--- config.mk ---
export PLATFORM = asap7
export DESIGN_NAME = data_cache
export DESIGN_NICKNAME = d
export VERILOG_FILES = /design/src/rtl/data_cache.sv
export SDC_FILE = /design/constraint.sdc
export NUM_CORES = 2
export LEC_CHECK = 0
export BUFFER_PORTS_ARGS = -buffer_cell BUFx4_ASAP7_75t_R
export CAP_MARGIN = 30
export CELL_PAD_IN_SITES_DETAIL_PLACEMENT = 1
export CELL_PAD_IN_SITES_GLOBAL_PLACEMENT = 1
export CORE_AREA = 1.2 1.2 61.8 62
export CORNER = TC
export CTS_BUF_LIST = BUFx8_ASAP7_75t_R BUFx16f_ASAP7_75t_R
export CTS_CLUSTER_SIZE = 12
export DETAILED_ROUTE_END_ITERATION = 7
export DIE_AREA = 0 0 63 63.2
export PLACE_DENSITY_LB_ADDON = 0.2
export SYNTH_ARGS = -nofsm -noshare
export SYNTH_HDL_FRONTEND = slang
export SYNTH_SLANG_ARGS = --single-unit
--- constraint.sdc ---
# times in ps, capacitances in fF
create_clock -name clk -period 1680 [get_ports clk]
set_input_delay 84 -clock clk [delete_from_list [all_inputs] [get_ports clk]]
set_output_delay 84 -clock clk [all_outputs]
set_load 1 [all_outputs]
--- src/rtl/data_cache.sv ---
// rtl/data_cache.sv - direct-mapped write-through no-write-allocate data cache with word-serial refill
module data_cache #(
    parameter int ADDRESS_LENGTH = 32,
    parameter int SETS           = 16,
    parameter int BLOCK_WORDS    = 4
) (
    input  logic                      clk,
    input  logic                      rst_n,
    input  logic                      re,
    input  logic                      sw,
    input  logic                      sh,
    input  logic                      sb,
    input  logic [ADDRESS_LENGTH-1:0] a,
    input  logic [ADDRESS_LENGTH-1:0] wd,
    output logic [ADDRESS_LENGTH-1:0] rd,
    output logic                      stall,
    output logic [ADDRESS_LENGTH-1:0] mem_a,
    output logic [ADDRESS_LENGTH-1:0] mem_wd,
    output logic                      mem_sw,
    output logic                      mem_sh,
    output logic                      mem_sb,
    input  logic [ADDRESS_LENGTH-1:0] mem_rd,
    output logic [31:0]               hit_count,
    output logic [31:0]               miss_count
);
    localparam int OFF_W      = $clog2(BLOCK_WORDS);
    localparam int SET_W      = $clog2(SETS);
    localparam int TAG_LSB    = OFF_W + SET_W + 2;
    localparam int TAG_W      = ADDRESS_LENGTH - TAG_LSB;
    localparam int LINE_W     = ADDRESS_LENGTH - OFF_W - 2;
    localparam int LINE_BYTES = BLOCK_WORDS * 4;
    localparam logic [OFF_W-1:0] K_LAST = OFF_W'(BLOCK_WORDS - 1);

    typedef enum logic {IDLE, REFILL} state_t;

    state_t                      state_q, state_d;
    logic [OFF_W-1:0]            k;
    logic [SETS-1:0]             valid;
    logic [TAG_W-1:0]            tags [SETS];
    logic [ADDRESS_LENGTH-1:0]   data [SETS][BLOCK_WORDS];

    logic [SET_W-1:0]            set_idx;
    logic [OFF_W-1:0]            word_idx;
    logic [TAG_W-1:0]            req_tag;
    logic                        hit;
    logic                        store;
    logic [3:0]                  st_mask;
    logic [1:0]                  st_len_m1;
    logic                        st_span;
    logic [LINE_W-1:0]           last_line;
    logic                        last_present;
    logic [OFF_W+1:0]            st_off [4];
    logic                        do_hit, do_miss, do_store;

    assign set_idx  = a[TAG_LSB-1:OFF_W+2];
    assign word_idx = a[OFF_W+1:2];
    assign req_tag  = a[ADDRESS_LENGTH-1:TAG_LSB];
    assign hit      = valid[set_idx] && (tags[set_idx] == req_tag);
    assign store    = sw | sh | sb;

    // A store spans two lines when its last byte falls past the end of the line.
    always_comb begin
        st_mask   = sw ? 4'b1111 : (sh ? 4'b0011 : (sb ? 4'b0001 : 4'b0000));
        st_len_m1 = sw ? 2'd3 : (sh ? 2'd1 : 2'd0);
        st_span   = ({1'b0, a[OFF_W+1:0]} + (OFF_W+3)'(st_len_m1)) > (OFF_W+3)'(LINE_BYTES - 1);
        last_line = a[ADDRESS_LENGTH-1:OFF_W+2] + LINE_W'(st_span);
        last_present = valid[last_line[SET_W-1:0]] &&
                       (tags[last_line[SET_W-1:0]] == last_line[LINE_W-1:SET_W]);
        for (int i = 0; i < 4; i++) begin
            st_off[i] = a[OFF_W+1:0] + (OFF_W+2)'(i);
        end
    end

    always_comb begin
        state_d  = state_q;
        stall    = 1'b0;
        rd       = mem_rd;
        mem_a    = a;
        mem_wd   = wd;
        mem_sw   = 1'b0;
        mem_sh   = 1'b0;
        mem_sb   = 1'b0;
        do_hit   = 1'b0;
        do_miss  = 1'b0;
        do_store = 1'b0;
        case (state_q)
            IDLE: begin
                if (re && (a[1:0] == 2'b00)) begin
                    if (hit) begin
                        rd     = data[set_idx][word_idx];
                        do_hit = 1'b1;
                    end else begin
                        stall   = 1'b1;
                        do_miss = 1'b1;
                        state_d = REFILL;
                    end
                end else if (store) begin
                    mem_sw   = sw;
                    mem_sh   = sh;
                    mem_sb   = sb;
                    do_store = 1'b1;
                end
            end
            REFILL: begin
                stall = 1'b1;
                mem_a = {a[ADDRESS_LENGTH-1:OFF_W+2], k, 2'b00};
                if (k == K_LAST) begin
                    state_d = IDLE;
                end
            end
            default: state_d = IDLE;
        endcase
        // Reset is asynchronous, so the held request must not leak a stall or a store.
        if (!rst_n) begin
            stall    = 1'b0;
            mem_sw   = 1'b0;
            mem_sh   = 1'b0;
            mem_sb   = 1'b0;
            do_hit   = 1'b0;
            do_miss  = 1'b0;
            do_store = 1'b0;
            state_d  = IDLE;
        end
    end

    always_ff @(posedge clk or negedge rst_n) begin
        if (!rst_n) begin
            state_q    <= IDLE;
            k          <= '0;
            valid      <= '0;
            hit_count  <= '0;
            miss_count <= '0;
        end else begin
            state_q <= state_d;
            if (do_hit) begin
                hit_count <= hit_count + 32'd1;
            end
            if (do_miss) begin
                miss_count       <= miss_count + 32'd1;
                valid[set_idx]   <= 1'b0;
            end
            if (state_q == REFILL) begin
                k <= k + OFF_W'(1);
                if (k == K_LAST) begin
                    k              <= '0;
                    valid[set_idx] <= 1'b1;
                end
            end
            if (do_store && st_span) begin
                if (hit) begin
                    valid[set_idx] <= 1'b0;
                end
                if (last_present) begin
                    valid[last_line[SET_W-1:0]] <= 1'b0;
                end
            end
        end
    end

    // Tag and data arrays carry no reset; valid bits alone guard them.
    always_ff @(posedge clk) begin
        if (state_q == REFILL) begin
            data[set_idx][k] <= mem_rd;
            if (k == K_LAST) begin
                tags[set_idx] <= req_tag;
            end
        end
        if (do_store && !st_span && hit) begin
            for (int i = 0; i < 4; i++) begin
                if (st_mask[i]) begin
                    data[set_idx][st_off[i][OFF_W+1:2]][{st_off[i][1:0], 3'b000} +: 8] <= wd[8*i +: 8];
                end
            end
        end
    end
endmodule

==> results.md <==
* Worst Max-Slew Pin Slew at approximately 460 ps
* CP Capture Type: register
* Post-Place Worst Slack at 466 ps
* Status: finished with violations
* Detail Route M4 WL at 9250 um
* Die W at about 63 um
* Max-slew violations at approximately 320
* Fin crit share at 0.699
* Reg2reg path depth at 15
* Worst Path Arrival at ~1300 ps
* Hold Fails Final Rpt at 0
* Async SR Flop Fraction at 0.0330
* FMAX at 851 MHz
* Sequential group share of total power at 0.477
* Final setup fails at 0
* Dpl hpwl at 41500 um
* Pwr Total at 5.01 mW
* Startpoint Class: input port
* Wire length on M3 at 31000 um
* Hold Crit Start: a[23]
* Post-CTS setup buffer count at 0
* Seq/Total Area, Yosys at 0.368
* Routed WL at 63900 um
* Fin worst setup slack at 505 ps
* Syn Area/Cell at 0.125 um2
* Worst path required time at about 1800 ps
* WHS Path Cells at 3
* Clock power frac at 0.332
* Fin crit period at 1175 ps
* Cell area power density at 2450 mW/mm2
* Total gr overflow at 0
* Warnings, synthesis at 1
* Post-Syn Instances at roughly 16k
* Routed length per instance at 3.98 um
* Total CTS buffers at 231
* Critical path type: in2reg
* H-Tree Depth at 4
* Core Box Area at 0.00366 mm2
* Clk_skew at 17.0 ps
* GPL Wtd Cong at 0.632
* R2R setup slack at 695 ps
* Crit-path max cell delay at 104 ps
* Yosys reg bits at 2515
* Reg2reg end: data[12][72]$_DFFE_PP_
* Vias at 158k
* Primary FF master, synth: DFFHQNx1
* Number of global-route vias before repair at between 100k and 150k
* Critical path, cell by cell: BUFx12 -> BUFx3 -> BUFx3 -> NOR2x1 -> AO221x1 -> OA211x2 -> AND2x2 -> AOI21x1 -> AND5x1 -> AND4x2 -> BUFx3 -> AND4x1 -> AO21x1 -> OR4x1 -> BUFx3 -> NAND2x1 -> AOI22x1
* TritonCTS clock tree: done
* Largest net degree at the start of global routing at around 170
* Final net count at 15.5k
* Number of vias per cell at 9.81
* CTS sink count at around 2.5k
* DRC Markers at 0
* Pre-Repair DR Iteration Count at 5
* Most used cell, CP: BUFx3
* Site Rows at ~220
* Max VDD drop at roughly 1.8 mV
* Hold Path Sink: tags[2][15]$_DFFE_PP_
* Most common cell after layout, fill and taps aside: DFFHQNx1
* Die footprint at 0.00398 mm2
* P&R area growth vs syn at 1.75%
* Combinational share of power at 0.190
* IO Pins at 266
* Post-synth cell types at 51
* Clk buf depth at 4
* Root buf cell: BUFx16f
* Cell family with most CP delay: simple AND/OR/NAND/NOR gates
* Int Pwr at about 3.6 mW
* Reg clk slew, reported paths at 11 ps
* Crit path max fanout at 74
* Rel. slew slack at -0.436
* Switching share of power at 0.272
* GRT Total Usage at 0.184
* Commonest cells after routing, fill and taps aside: 2432 x DFFHQNx1, 1852 x NAND2x1, 1406 x INVx1
* Initial core utilization at 0.549
* Die Height at ~63 um
* LEAKAGE at 1890 nW
* Worst-Skew Late Latency at 129 ps
* Fraction of layout instances using a drive strength above 1 at 0.226
* Fillers at about 25k
* Worst min path class: in2reg
* DRT iter0 DRCs at 4482
* NetSw at between 1 and 1.5 mW
* IO buf count at roughly 270
* Unrepaired setup endpoints after global routing: false
* Diode count at 0
* CP bufs+invs at 5
* Max Cap Violations at 0
* Detail Route Antenna Nets at 0
* FF-to-FF Start: tags[3][17]$_DFFE_PP_
* Cell Area, Synth at 0.00201 mm2
* Hold Worst Slack at 24.6 ps
* Slowest cell on crit path: AND4x1
* First-pass GRT wire length at 89900 um
* M2 Wirelength at 20600 um
* Failing checks: slew limit
* Setup TNS at 0 ps
## what timing repair did
item / CTS / global route
resized for setup: 0 / 0
hold buffers: 30 / 0
endpoints found under the hold margin: 196 / 0
## stage by stage
step | cell area [um2] | instances | utilization
CTS | 2040 | 16100 | 0.558
global placement | 1960 | 15800 | 0.536
global route | 2050 | 16100 | 0.559
floorplan | 2010 | 16200 | -
finish | 2050 | 16100 | 0.559
detailed placement | 1960 | 15800 | 0.536
## flip-flops by register name, summed over array words and instances (netlist names)
| signal | cells |
|---|---|
| data | 2048 |
| tags | 384 |
| hit_count | 32 |
| miss_count | 32 |
| valid | 16 |
| k | 2 |
| state_q | 1 |
## synthesized netlist by cell type, types with 35 or more instances
| cell type | count | area (um2) |
|---|---|---|
| AO21x1 | 1148 | 100 |
| DFFASRHQNx1 | 83 | 31.5 |
| DFFHQNx1 | 2432 | 709 |
| NAND2x1 | 1852 | 162 |
| OA211x2 | 1332 | 155 |
| INVx1 | 1394 | 61.0 |
| NOR2x1 | 729 | 63.8 |
| AND3x1 | 1261 | 110 |
| OA21x2 | 650 | 66.3 |
| AND4x1 | 127 | 13.0 |
| AOI21x1 | 178 | 20.8 |
| AND5x1 | 35 | 4.08 |
| XNOR2x2 | 88 | 14.1 |
| OR4x1 | 104 | 10.6 |
| OAI21x1 | 279 | 32.5 |
| AND2x2 | 472 | 41.3 |
| AOI22x1 | 1153 | 168 |
| BUFx2 | 1440 | 105 |
| OR3x1 | 839 | 73.4 |
| BUFx3 | 126 | 11.0 |
| OR2x2 | 65 | 5.69 |
| AO32x1 | 112 | 13.1 |
## layer usage
layer / GRT usage / vias up / part of all wire
M7: 0.000996 / - / 0.00070
M6: 0.000665 / 24 / 0.0011
M4: 0.0578 / 1630 / 0.14
M1: - / 54500 / -
M5: 0.0527 / 64 / 0.047
M2: 0.406 / 88300 / 0.32
M3: 0.379 / 13200 / 0.48
## cell families after synthesis
logic type | share of synthesized area
buffers and inverters | 0.0915
XOR/XNOR | 0.00766
AND/OR/NAND/NOR | 0.246
AO/OA/AOI/OAI | 0.287
flip-flops | 0.368
other | 0.0000217
adder cells (fa/ha/maj) | 0.0000652
## worst max-delay path by stage
stage / cells past startpoint / from / slack, ps / endpoint
2_1_floorplan: 19 / a[5] / 992 / valid[11]$_DFF_PN0_
3_3_place_gp: 17 / a[4] / 491 / data[14][73]$_DFFE_PP_
3_5_place_dp: 17 / a[4] / 466 / data[12][73]$_DFFE_PP_
4_1_cts: 15 / a[4] / 576 / rd[31]
5_1_grt: 17 / a[4] / 503 / data[12][78]$_DFFE_PP_
6_report: 17 / a[4] / 505 / data[12][72]$_DFFE_PP_
## power by group through the flow
stage | combinational (mW) | clock (mW) | sequential (mW)
2_1_floorplan | 0.816 | 0 | 2.42
3_3_place_gp | 0.914 | 0 | 2.43
3_5_place_dp | 0.932 | 0 | 2.44
4_1_cts | 0.938 | 1.66 | 2.39
5_1_grt | 0.989 | 1.72 | 2.40
6_report | 0.955 | 1.66 | 2.39
## final cells by class
class / instances / area [um2] / area share
timing repair buffer: 527 / 56.8 / 0.0278
inverter: 1395 / 61.3 / 0.0299
clock buffer: 234 / 75.1 / 0.0367
tap: 674 / 19.7 / 0.00960
clock inverter: 25 / 2.87 / 0.00140
sequential: 2515 / 741 / 0.362
multi-input combinational: 10600 / 1090 / 0.531
tie: 83 / 3.63 / 0.00177
## worst min-delay path, delay by kind of cell
kind,cells,cell delay [ps]
buf+inv,2,52
compound gates,1,27
(Power assumes the default switching activity.)
